### src/rtl/regfile_wb_arbiter.sv
// Round-robin write-back arbiter feeding a one-entry commit stage for the register file write port.
// Optional macro WB_BYPASS_EN: forward commit-stage data on hits instead of stalling the issue stage.
module regfile_wb_arbiter #(
    parameter int AW = 6,
    parameter int DW = 32,
    parameter int CW = 16
) (
    input  logic          clk,
    input  logic          rst_n,
    input  logic          req0_valid,
    input  logic [AW-1:0] req0_addr,
    input  logic [DW-1:0] req0_data,
    output logic          req0_ready,
    input  logic          req1_valid,
    input  logic [AW-1:0] req1_addr,
    input  logic [DW-1:0] req1_data,
    output logic          req1_ready,
    output logic          rf_we,
    output logic [AW-1:0] rf_wa,
    output logic [DW-1:0] rf_wd,
    input  logic [AW-1:0] rd_addr1,
    input  logic [AW-1:0] rd_addr2,
    output logic          fwd1_valid,
    output logic [DW-1:0] fwd1_data,
    output logic          fwd2_valid,
    output logic [DW-1:0] fwd2_data,
    output logic          stall,
    output logic [CW-1:0] conflict_cnt
);

    logic          rr_last_q, rr_last_d;
    logic          st_valid_q, st_valid_d;
    logic [AW-1:0] st_addr_q, st_addr_d;
    logic [DW-1:0] st_data_q, st_data_d;
    logic [CW-1:0] cnt_q, cnt_d;
    logic          gnt0, gnt1;
    logic [AW-1:0] rd_addr [2];
    logic [1:0]    hit;

    // rr_last_q = 1 means requester 1 won the last transfer, so requester 0 wins the next contest.
    always_comb begin
        gnt0 = 1'b0;
        gnt1 = 1'b0;
        if (rst_n) begin
            if (req0_valid && req1_valid) begin
                gnt0 = rr_last_q;
                gnt1 = !rr_last_q;
            end else begin
                gnt0 = req0_valid;
                gnt1 = req1_valid;
            end
        end
    end

    always_comb begin
        rr_last_d  = rr_last_q;
        st_valid_d = 1'b0;
        st_addr_d  = st_addr_q;
        st_data_d  = st_data_q;
        cnt_d      = cnt_q;
        if (gnt0) begin
            rr_last_d  = 1'b0;
            st_valid_d = 1'b1;
            st_addr_d  = req0_addr;
            st_data_d  = req0_data;
        end else if (gnt1) begin
            rr_last_d  = 1'b1;
            st_valid_d = 1'b1;
            st_addr_d  = req1_addr;
            st_data_d  = req1_data;
        end
        if (req0_valid && req1_valid && (cnt_q != {CW{1'b1}})) begin
            cnt_d = cnt_q + 1'b1;
        end
    end

    always_ff @(posedge clk) begin
        if (!rst_n) begin
            rr_last_q  <= 1'b1;
            st_valid_q <= 1'b0;
            st_addr_q  <= '0;
            st_data_q  <= '0;
            cnt_q      <= '0;
        end else begin
            rr_last_q  <= rr_last_d;
            st_valid_q <= st_valid_d;
            st_addr_q  <= st_addr_d;
            st_data_q  <= st_data_d;
            cnt_q      <= cnt_d;
        end
    end

    assign req0_ready   = gnt0;
    assign req1_ready   = gnt1;
    assign rf_we        = st_valid_q && (st_addr_q != '0);
    assign rf_wa        = st_addr_q;
    assign rf_wd        = st_data_q;
    assign conflict_cnt = cnt_q;

    assign rd_addr[0] = rd_addr1;
    assign rd_addr[1] = rd_addr2;

    // Register 0 is hardwired, so reading it never needs the in-flight value.
    generate
        for (genvar gi = 0; gi < 2; gi++) begin : g_hit
            assign hit[gi] = st_valid_q && (st_addr_q == rd_addr[gi]) && (rd_addr[gi] != '0);
        end
    endgenerate

`ifdef WB_BYPASS_EN
    assign fwd1_valid = hit[0];
    assign fwd2_valid = hit[1];
    assign fwd1_data  = st_data_q;
    assign fwd2_data  = st_data_q;
    assign stall      = 1'b0;
`else
    assign fwd1_valid = 1'b0;
    assign fwd2_valid = 1'b0;
    assign fwd1_data  = '0;
    assign fwd2_data  = '0;
    assign stall      = |hit;
`endif

endmodule

### config.mk
export PLATFORM = asap7
export DESIGN_NAME = regfile_wb_arbiter
export DESIGN_NICKNAME = d
export VERILOG_FILES = /design/src/rtl/regfile_wb_arbiter.sv
export SDC_FILE = /design/constraint.sdc
export NUM_CORES = 1
export LEC_CHECK = 0
export ABC_AREA = 0
export BUFFER_PORTS_ARGS = -buffer_cell BUFx4_ASAP7_75t_R
export CAP_MARGIN = 30
export CORE_MARGIN = 1.2
export CORE_UTILIZATION = 47
export CORNER = BC
export CTS_CLUSTER_DIAMETER = 40
export DETAILED_ROUTE_END_ITERATION = 12
export PLACE_DENSITY_LB_ADDON = 0.05
export SKIP_LAST_GASP = 1
export SLEW_MARGIN = 20
export SYNTH_ARGS = -nofsm -noshare
export SYNTH_HDL_FRONTEND = slang
export SYNTH_SLANG_ARGS = --single-unit
### constraint.sdc
# times in ps, capacitances in fF
create_clock -name clk -period 420 [get_ports clk]
set_input_delay 42 -clock clk [delete_from_list [all_inputs] [get_ports clk]]
set_output_delay 42 -clock clk [all_outputs]
set_load 10 [all_outputs]
==> results by group, run 1 <==
STA
  – Slew @ Worst Pin: 167 ps
  – Minimum clock period: ~280 ps
  – RSZ-0062 raised after global routing: false
  – Final setup viols: 0
  – Slew Limit Headroom: 0.479
  – Final Max Tran Viols: 0
  – Max Clock Skew: a little over 4 ps
  – FMAX: 3.59 GHz
  – Final period util: 0.663
  – Final setup TNS: 0 ps
  – Hold Vio Cnt, Final: 0

Clocking
  – CTS H-tree lvls: 2
  – Clock slew at reported path FFs: around 36 ps
  – TritonCTS Buffers: 5
  – Clock Latency Late Sink: 42 ps
  – CTS tree: built
  – Post-CTS Setup Inserts: 0
  – Clock root cell: BUFx2
  – Post-CTS Resized: 0
  – CTS Sinks: 56
  – # hold bufs at CTS: 0
  – Clock Tree Buf Depth: 2

Yosys
  – Simple-gate share of the synthesized area: 0.191
  – Post-synthesis compound-gate area fraction: 0.244
  – FF+latch count, synth: 56
  – Post-Synthesis Cells: 409
  – Synth warn: 1
  – Distinct cells, synth: 29
  – Largest family of logic cells by synthesized area: compound AO/OA/AOI/OAI gates
  – Post-synthesis sequential area ratio: 0.339
  – Adder-Cell Fraction of Synth Area: 0
  – Mapped Area: 48.1 um^2
  – Xor/xnor share of the synthesized area: 0.0400
  – Synth Area per Inst: between 0.1 and 0.15 um^2

Place
  – Cell count after placement: 610
  – Placer Congestion: 0.545
  – Detailed Place HPWL: 911 um
  – Port Buffers: around 150

Critical path
  – Reg-to-reg slack, setup: between 200 and 250 ps
  – Worst r2r src: rr_last_q
  – Worst Path Buf+Inv: 1
  – R2R depth: 4
  – Worst EP required: 378 ps
  – Critical Path Stages: 3
  – CP Class: reg2out
  – Worst-path cell chain: NAND2x1, AND3x1, BUFx4
  – Setup crit start: rr_last_q
  – CP max stage cell: AND3x1
  – CP peak stage delay: ~76 ps
  – R2r endpoint: rf_wd[12]
  – Setup crit end: req0_ready
  – CP arrival: 237 ps
  – Crit path max-delay family: simple AND/OR/NAND/NOR gates
  – CP Capture Type: output port
  – Crit path max fanout: 39
  – CP startpoint kind: flip-flop

Global routing
  – Number of global-route vias before repair: 3765
  – GR Overflow Total: 0
  – First-pass GRT wire length: 1710 um
  – Largest net degree at the start of global routing: 58
  – Total track usage: 0.0835

Min path
  – HP Class: in2reg

Final layout
  – FILL cells: 574
  – Diodes inserted: 0
  – Area growth syn-to-layout: 30.8%
  – NumNets Final: 637
  – Final Non-Filler Cells: 618
  – Fin util: 0.645
  – Share of cells above drive strength 1: 0.421

Drt
  – Final WL: 1130 um
  – Pre-antenna DRT Iters: 2
  – Vias: 3713
  – DR iter-0 viols: 58
  – Via density: approximately 6.0
  – DRC: 0
  – WL per Instance: ~1.8 um
  – Antenna-violating nets left: 0

Floorplan
  – Die Height: 12.5 um
  – Core region area: 97.6 um^2
  – Core Rows: 36
  – Initial core utilization: 0.493
  – I/O Pins: 216
  – Full die area: 157 um^2
  – Die Width: 12.5 um

Power and ir drop
  – Cell Pwr Density: 8380 nW/um^2
  – Maximum VDD drop: 0.00243 V
  – Switch share: 0.358
  – Power, Total: 528 uW
  – Int Power: roughly 340 uW
  – Clock share of power: 0.225
  – Sw Pwr: 189 uW
  – Sequential share of power: 0.421
  – Combinational Power Share: 0.354
  – Lkg Pwr: 0.0378 uW

Outcome
  – Outcome: completed

Flow run
  – Max_cap viols: 0
[Yosys cell counts, drive strengths merged]
cell    number  share of area
OR2          3         0.0061
OA21        40          0.085
NAND2        6          0.011
NOR2        42          0.076
AND5         1         0.0024
AND2         4         0.0073
NAND3        2          0.012
OR5          2         0.0048
TIELO        1        0.00091
OR3          5         0.0091
BUF         85           0.13
AOI21        3         0.0073
OAI21        4         0.0097
DFFHQN      56           0.34
OA211        5          0.012
NOR3         3          0.010
AND3         9          0.017
OR4          9          0.020
AO21        11          0.020
XOR2        12          0.040
INV         59          0.054
AND4         7          0.015
AOI221       1         0.0042
AO22        39           0.11
[layer usage]
metal	global-route usage	routed length, um	vias to the layer above
M1	-	-	1494
M2	0.172	382	1810
M3	0.149	447	290
M4	0.0480	176	119
M5	0.0457	121	0
M6	0	0	0
M7	0	0	-
[kinds of logic after synthesis]
family | Yosys count
AO/OA/AOI/OAI | 103
XOR/XNOR | 12
buffers and inverters | 144
flip-flops | 56
other | 1
AND/OR/NAND/NOR | 93
[stage by stage]
| step | instance area [um^2] | setup slack (ps) | hold WS, ps |
|---|---|---|---|
| after floorplan | 51.0 | 214 | 37.0 |
| after global placement | 62.0 | 148 | 38.7 |
| after detailed placement | 62.0 | 146 | 38.6 |
| after CTS | 63.0 | 138 | 24.0 |
| after global routing | 63.0 | 130 | 23.8 |
| final | 63.0 | 141 | 25.0 |
[registers in the layout, indices dropped and copies added, names as in the netlist]
signal / flops
conflict_cnt: 16
st_valid_q: 1
rf_wd: 32
rr_last_q: 1
rf_wa: 6
[worst min-delay path by stage]
| stage | from | depth (start not counted) | to |
|---|---|---|---|
| floorplan | conflict_cnt[15] | 1 | conflict_cnt[14] |
| global placement | conflict_cnt[15] | 1 | conflict_cnt[14] |
| detailed placement | conflict_cnt[15] | 1 | conflict_cnt[14] |
| CTS | req0_valid | 3 | rr_last_q |
| global route | req0_valid | 3 | rr_last_q |
| finish | req0_valid | 3 | rr_last_q |
[placed cells by master, fill, tap and decap left out]
cell type and n:
AND3x2 2, AND5x1 1, BUFx4 149, OR4x1 5, NAND2x1 6, AOI21x1 3
OR2x2 2, NOR3x1 3, OAI21x1 4, OA211x2 5, AND4x1 6, DFFHQNx1 56
OR5x1 2, BUFx4f 1, AOI221x1 1, OR2x4 1, OA21x2 40, BUFx2 5
AND2x2 4, OR4x2 4, XOR2x2 12, AND4x2 1, BUFx12 2, OR3x1 5
AO21x1 11, INVx1 59, NAND3x2 2, AND3x1 7, TIELOx1 66, AO22x1 39
NOR2x1 42
[power by group through the flow]
stage                     clock, uW  sequential, uW  combinational, uW
after floorplan                   0             229                149
after global placement            0             230                186
after detailed placement          0             230                187
after CTS                       120             222                187
after global routing            124             223                192
final                           119             222                187
[worst reg2reg max path, stage delays in order, from the launching register on]
cell      delay [ps]
DFFHQNx1          47
NAND2x1           15
AND3x1            76
AO22x1            46
OA21x2            17
[final cells by class]
| type | count | area, um^2 | share of cell area |
|---|---|---|---|
| sequential | 56 | 16.3 | 0.259 |
| timing repair buffer | 149 | 15.2 | 0.242 |
| tie | 66 | 2.89 | 0.0459 |
| tap | 72 | 2.10 | 0.0333 |
| inverter | 59 | 2.58 | 0.0410 |
| clock buffer | 8 | 0.948 | 0.0151 |
| multi-input combinational | 208 | 22.9 | 0.364 |
No activity file was read; power rests on OpenSTA's default activity.
==> inputs of run 2 (changes only) <==
- CORE_UTILIZATION: 47 -> 42
- clock period: 420 -> 250 ps (I/O delays scaled with it)
==> run 2 against run 1 <==
Compared with the run above: register-to-register slack worse by 160 ps; worst setup slack got worse by 110 ps; flip-flop and latch count did not move; clock power grew 45%; non-clock buffer count up 3; first-iteration DRC count fell by 16%; hold slack got worse by 16 ps; clock skew shrank 0.19 ps; wire length grew 2.7%; sequential share of layout area shrank 0.16 points; global-route usage decreased by 0.52 points.
==> results by group, run 2 (synthesized netlist as in run 1, its figures left out) <==
Min path
  – Hold EP: rr_last_q
  – HP Class: in2reg
  – Hold path start: req0_valid
  – Hold Crit Depth: 3

Clocking
  – Post-CTS Resized: 0
  – Clock Latency Late Sink: 45 ps
  – # hold bufs at CTS: 0
  – CTS tree: built
  – Clock root cell: BUFx4
  – Clock Tree Buf Depth: 2
  – CTS Sinks: between 50 and 60
  – Post-CTS Setup Inserts: 0
  – Clock slew at reported path FFs: 24 ps
  – TritonCTS Buffers: 5
  – CTS H-tree lvls: 2

Critical path
  – Worst EP required: 225 ps
  – CP Class: reg2out
  – R2r endpoint: conflict_cnt[1]
  – R2R depth: 4
  – Worst-path cell chain: XOR2x2, AND4x1, AO22x1, BUFx4
  – Crit path max fanout: 5
  – Worst r2r src: conflict_cnt[2]
  – CP Capture Type: output port
  – CP arrival: 197 ps
  – Reg-to-reg slack, setup: 51 ps
  – CP max stage cell: DFFHQNx1
  – CP peak stage delay: 56 ps
  – CP startpoint kind: flip-flop

Power and ir drop
  – Lkg Pwr: 0.0379 uW
  – Combinational Power Share: 0.367
  – Switch share: 0.366
  – Clock share of power: 0.200
  – Maximum VDD drop: ~0.0047 V
  – Cell Pwr Density: 13600 nW/um^2
  – Sequential share of power: 0.433
  – Power, Total: 860 uW
  – Sw Pwr: 315 uW
  – Int Power: 546 uW

Outcome
  – Outcome: completed

STA
  – Final Max Tran Viols: 0
  – Final setup TNS: 0 ps
  – Slew Limit Headroom: 0.745
  – RSZ-0062 raised after global routing: false
  – Minimum clock period: 222 ps
  – Final setup viols: 0
  – Final period util: 0.888
  – Slew @ Worst Pin: slightly above 80 ps
  – PnR worst setup slack: 28.1 ps
  – Max Clock Skew: 3.97 ps
  – Hold Vio Cnt, Final: 0
  – FMAX: 4.51 GHz

Flow run
  – Max_cap viols: 0

Final layout
  – Leading cell type in the layout, fill and taps excluded: BUFx4
  – NumNets Final: 640
  – Diodes inserted: 0
  – Fin util: 0.565
  – Largest register FFs: 32
  – Area growth syn-to-layout: 31.6%
  – Share of cells above drive strength 1: 0.424
  – Commonest non-fill, non-tap cells in the layout: BUFx4 (154), TIELOx1 (66), INVx1 (59), DFFHQNx1 (56), NOR2x1 (42)

Floorplan
  – I/O Pins: 216
  – Full die area: 172 um^2
  – Core Rows: 39
  – Core region area: 112 um^2
  – Die Width: 13.1 um
  – Initial core utilization: 0.430
  – Die Height: about 13 um

Drt
  – Antenna-violating nets left: 0
  – Via density: 5.91
  – Pre-antenna DRT Iters: 4
  – WL per Instance: roughly 1.8 um
  – WL M2: roughly 400 um
  – M3 WL: 468 um
  – DR iter-0 viols: 49
  – Vias: 3708
  – Final WL: 1160 um
  – DRC: 0
  – M4 routed WL: 160 um

Place
  – Placer Congestion: 0.539
  – Worst slack, placed: 47.4 ps
  – Port Buffers: 149
  – Detailed Place HPWL: roughly 950 um

Global routing
  – M4 usage in global routing: 0.0422
  – Global routing usage on M2: 0.161
  – Largest net degree at the start of global routing: 40
  – Total track usage: 0.0783
  – First-pass GRT wire length: between 1500 and 2000 um
  – Number of global-route vias before repair: 3770
  – GR Overflow Total: 0
  – M3 usage: 0.143
  – Gr busiest metal: M2
[run 2: cell types whose count changed in the layout (fill, tap and decap cells not counted), sizes merged]
cell  change
BUF       +3
[run 2: how the worst max path moves through the flow]
stage / start / slack, ps / end / cells past startpoint
6_report: rf_wa[5] / 28 / stall / 4
5_1_grt: rr_last_q / 21 / req0_ready / 3
4_1_cts: rr_last_q / 28 / req0_ready / 3
3_5_place_dp: conflict_cnt[5] / 47 / conflict_cnt[1] / 4
3_3_place_gp: conflict_cnt[5] / 50 / conflict_cnt[1] / 4
2_1_floorplan: rf_wa[2] / 61 / stall / 4
[run 2: layer usage]
metal,share of wire,up-vias
M1,-,1500
M2,0.35,1792
M3,0.40,291
M4,0.14,125
M5,0.11,0
M6,0,0
M7,0,-
[run 2: area by class of cell]
| class | instances | area, um^2 |
|---|---|---|
| clock buffers | 8 | 0.773 |
| fillers | 648 | 48.7 |
| inverters | 59 | 2.58 |
| multi-input cells | 208 | 22.9 |
| flip-flops and latches | 56 | 16.3 |
| well taps | 78 | 2.27 |
| tie cells | 66 | 2.89 |
| repair buffers | 152 | 15.6 |
[run 2: through the flow]
step / cells / hold WS, ps / instance area, um^2
floorplan: 474 / 36.8 / 51.0
global placement: 619 / 39.0 / 62.6
detailed placement: 619 / 37.9 / 62.6
CTS: 627 / 7.94 / 63.3
global route: 627 / 7.13 / 63.3
finish: 627 / 8.82 / 63.3
[run 2: worst max-delay path: cells and delay by family, from the launching register on]
kind	cells	cell delay (ps)
AOI/OAI and AO/OA	1	17
xor gates and xnor gates	1	31
buffers and inverters	1	25
DFF	1	56
and+or+nand+nor	1	22
[run 2: power groups by stage]
| stage | Clock (uW) | Combinational [uW] | Sequential (uW) |
|---|---|---|---|
| floorplan | 0 | 250 | 384 |
| global placement | 0 | 315 | 386 |
| detailed placement | 0 | 316 | 386 |
| CTS | 174 | 316 | 373 |
| global route | 184 | 325 | 374 |
| finish | 172 | 316 | 373 |
==> inputs of run 3 (changes only) <==
- CORE_ASPECT_RATIO: not set -> 0.7
- CORE_UTILIZATION: 42 -> 47
- clock period: 250 -> 280 ps (I/O delays scaled with it)
==> run 3 against run 2 <==
Compared with the run above: critical endpoint is now req0_ready; cell count is 2.9% lower; via count is 2.5% higher; total power is 5.9% lower; largest cell class unchanged; worst setup slack better by 13 ps; core utilization is 8.1 points higher; die area is 8.3% lower; first-iteration DRC count is 43% higher.
==> results by group, run 3 (synthesized netlist as in run 1, its figures left out) <==
Final layout
  – Largest register FFs: 32
  – Area growth syn-to-layout: 31.1%
  – Diodes inserted: 0
  – Leading cell type in the layout, fill and taps excluded: BUFx4
  – Finished layout cell area: 63.1 um^2
  – Commonest non-fill, non-tap cells in the layout: BUFx4 (154), TIELOx1 (66), INVx1 (59), DFFHQNx1 (56), NOR2x1 (42)
  – Reg area: 16.3 um^2
  – NumNets Final: 640
  – Share of cells above drive strength 1: 0.424
  – Multi-input logic area: 22.9 um^2
  – FILL cells: 570

Flow run
  – Max_cap viols: 0

Floorplan
  – Initial core utilization: 0.493
  – I/O Pins: around 220
  – Full die area: roughly 160 um^2
  – Core region area: approximately 100 um^2
  – Core Rows: 30
  – Die Width: 14.5 um
  – Die Height: 10.9 um

STA
  – Slew @ Worst Pin: 83.0 ps
  – Hold WS: 12.5 ps
  – RSZ-0062 raised after global routing: false
  – Final Max Tran Viols: 0
  – FMAX: ~4.2 GHz
  – Minimum clock period: 239 ps
  – Final setup TNS: 0 ps
  – Hold Vio Cnt, Final: 0
  – Final setup viols: 0
  – Slew Limit Headroom: 0.741
  – Final period util: 0.853
  – Max Clock Skew: ~3.7 ps

Place
  – Area of placed instances: 62.0 um^2
  – Detailed Place HPWL: 949 um
  – Port Buffers: 149
  – Placer Congestion: 0.532

Min path
  – Hold Crit Depth: 3
  – HP Class: in2reg
  – Hold EP: rr_last_q
  – Hold path start: req0_valid

Global routing
  – Global routing usage on M2: 0.197
  – Largest net degree at the start of global routing: 40
  – Gr busiest metal: M2
  – GR Overflow Total: 0
  – Number of global-route vias before repair: 3718
  – First-pass GRT wire length: 1820 um
  – M4 usage in global routing: 0.0532
  – M3 usage: 0.144
  – Total track usage: 0.0883

Drt
  – DR iter-0 viols: 70
  – DRC: 0
  – Pre-antenna DRT Iters: 4
  – Antenna-violating nets left: 0
  – Final WL: approximately 1200 um
  – Vias: 3800
  – M3 WL: 450 um
  – WL per Instance: a little under 2 um
  – Via density: 6.24
  – WL M2: between 400 and 500 um
  – M4 routed WL: 168 um

Clocking
  – Clock Tree Buf Depth: 2
  – CTS Sinks: 56
  – # hold bufs at CTS: 0
  – CTS H-tree lvls: 2
  – TritonCTS Buffers: 5
  – Clock Latency Late Sink: approximately 46 ps
  – Clock slew at reported path FFs: around 23 ps
  – CTS tree: built
  – Clock root cell: BUFx4
  – Post-CTS Setup Inserts: 0
  – Post-CTS Resized: 0

Critical path
  – CP arrival: 211 ps
  – R2R depth: 4
  – Crit path max-delay family: buffers and inverters
  – R2r endpoint: conflict_cnt[3]
  – Worst Path Buf+Inv: 2
  – CP peak stage delay: about 44 ps
  – Reg-to-reg slack, setup: 79 ps
  – Crit path max fanout: 30
  – CP Capture Type: output port
  – Worst-path cell chain: NAND2x1, AND3x1, BUFx3, BUFx4
  – Worst EP required: roughly 250 ps
  – CP Class: reg2out
  – Worst r2r src: conflict_cnt[4]
  – CP max stage cell: DFFHQNx1
  – CP startpoint kind: flip-flop

Outcome
  – Outcome: completed

Power and ir drop
  – Power, Total: 809 uW
  – Maximum VDD drop: 0.00348 V
  – Cell Pwr Density: between 10000 and 15000 nW/um^2
  – Lkg Pwr: roughly 0.038 uW
==> run 3: through the flow <==
| step | utilization | setup WS (ps) | std cells |
|---|---|---|---|
| after floorplan | - | 87.7 | 474 |
| final | 0.647 | 41.1 | 609 |
| after global placement | 0.635 | 80.4 | 601 |
| after detailed placement | 0.635 | 78.8 | 601 |
| after global routing | 0.647 | 30.5 | 609 |
| after CTS | 0.647 | 41.0 | 609 |
==> run 3: power breakdown <==
part | leakage (uW) | internal (uW) | switching, uW | total [uW]
Clock | 0.000924 | 99.9 | 94.6 | 194
Sequential | 0.00912 | 319 | 13.6 | 333
Combinational | 0.0281 | 107 | 175 | 282
==> run 3: how the worst max path moves through the flow <==
stage / from / cells past startpoint / end / slack (ps)
finish: rr_last_q / 4 / req0_ready / 41
global route: rr_last_q / 4 / req0_ready / 31
CTS: rr_last_q / 4 / req0_ready / 41
detailed placement: conflict_cnt[5] / 4 / conflict_cnt[1] / 79
global placement: conflict_cnt[5] / 4 / conflict_cnt[1] / 80
floorplan: rf_wa[2] / 4 / stall / 88
==> run 3: worst register-to-register path, delay by kind of cell, from the launching register on <==
family / cells / stage delay (ps)
simple gates: 4 / 143
flops: 1 / 49
==> run 3: layer usage <==
layer / part of all wire / vias to the layer above
M7: 0 / -
M6: 0 / 0
M5: 0.083 / 0
M4: 0.14 / 118
M3: 0.38 / 313
M2: 0.39 / 1869
M1: - / 1500
==> run 3: area by class of cell <==
cell class | count | area share
clock buffers | 8 | 0.0173
inverters | 59 | 0.0409
multi-input cells | 208 | 0.363
flip-flops and latches | 56 | 0.259
well taps | 60 | 0.0277
tie cells | 66 | 0.0458
repair buffers | 152 | 0.246
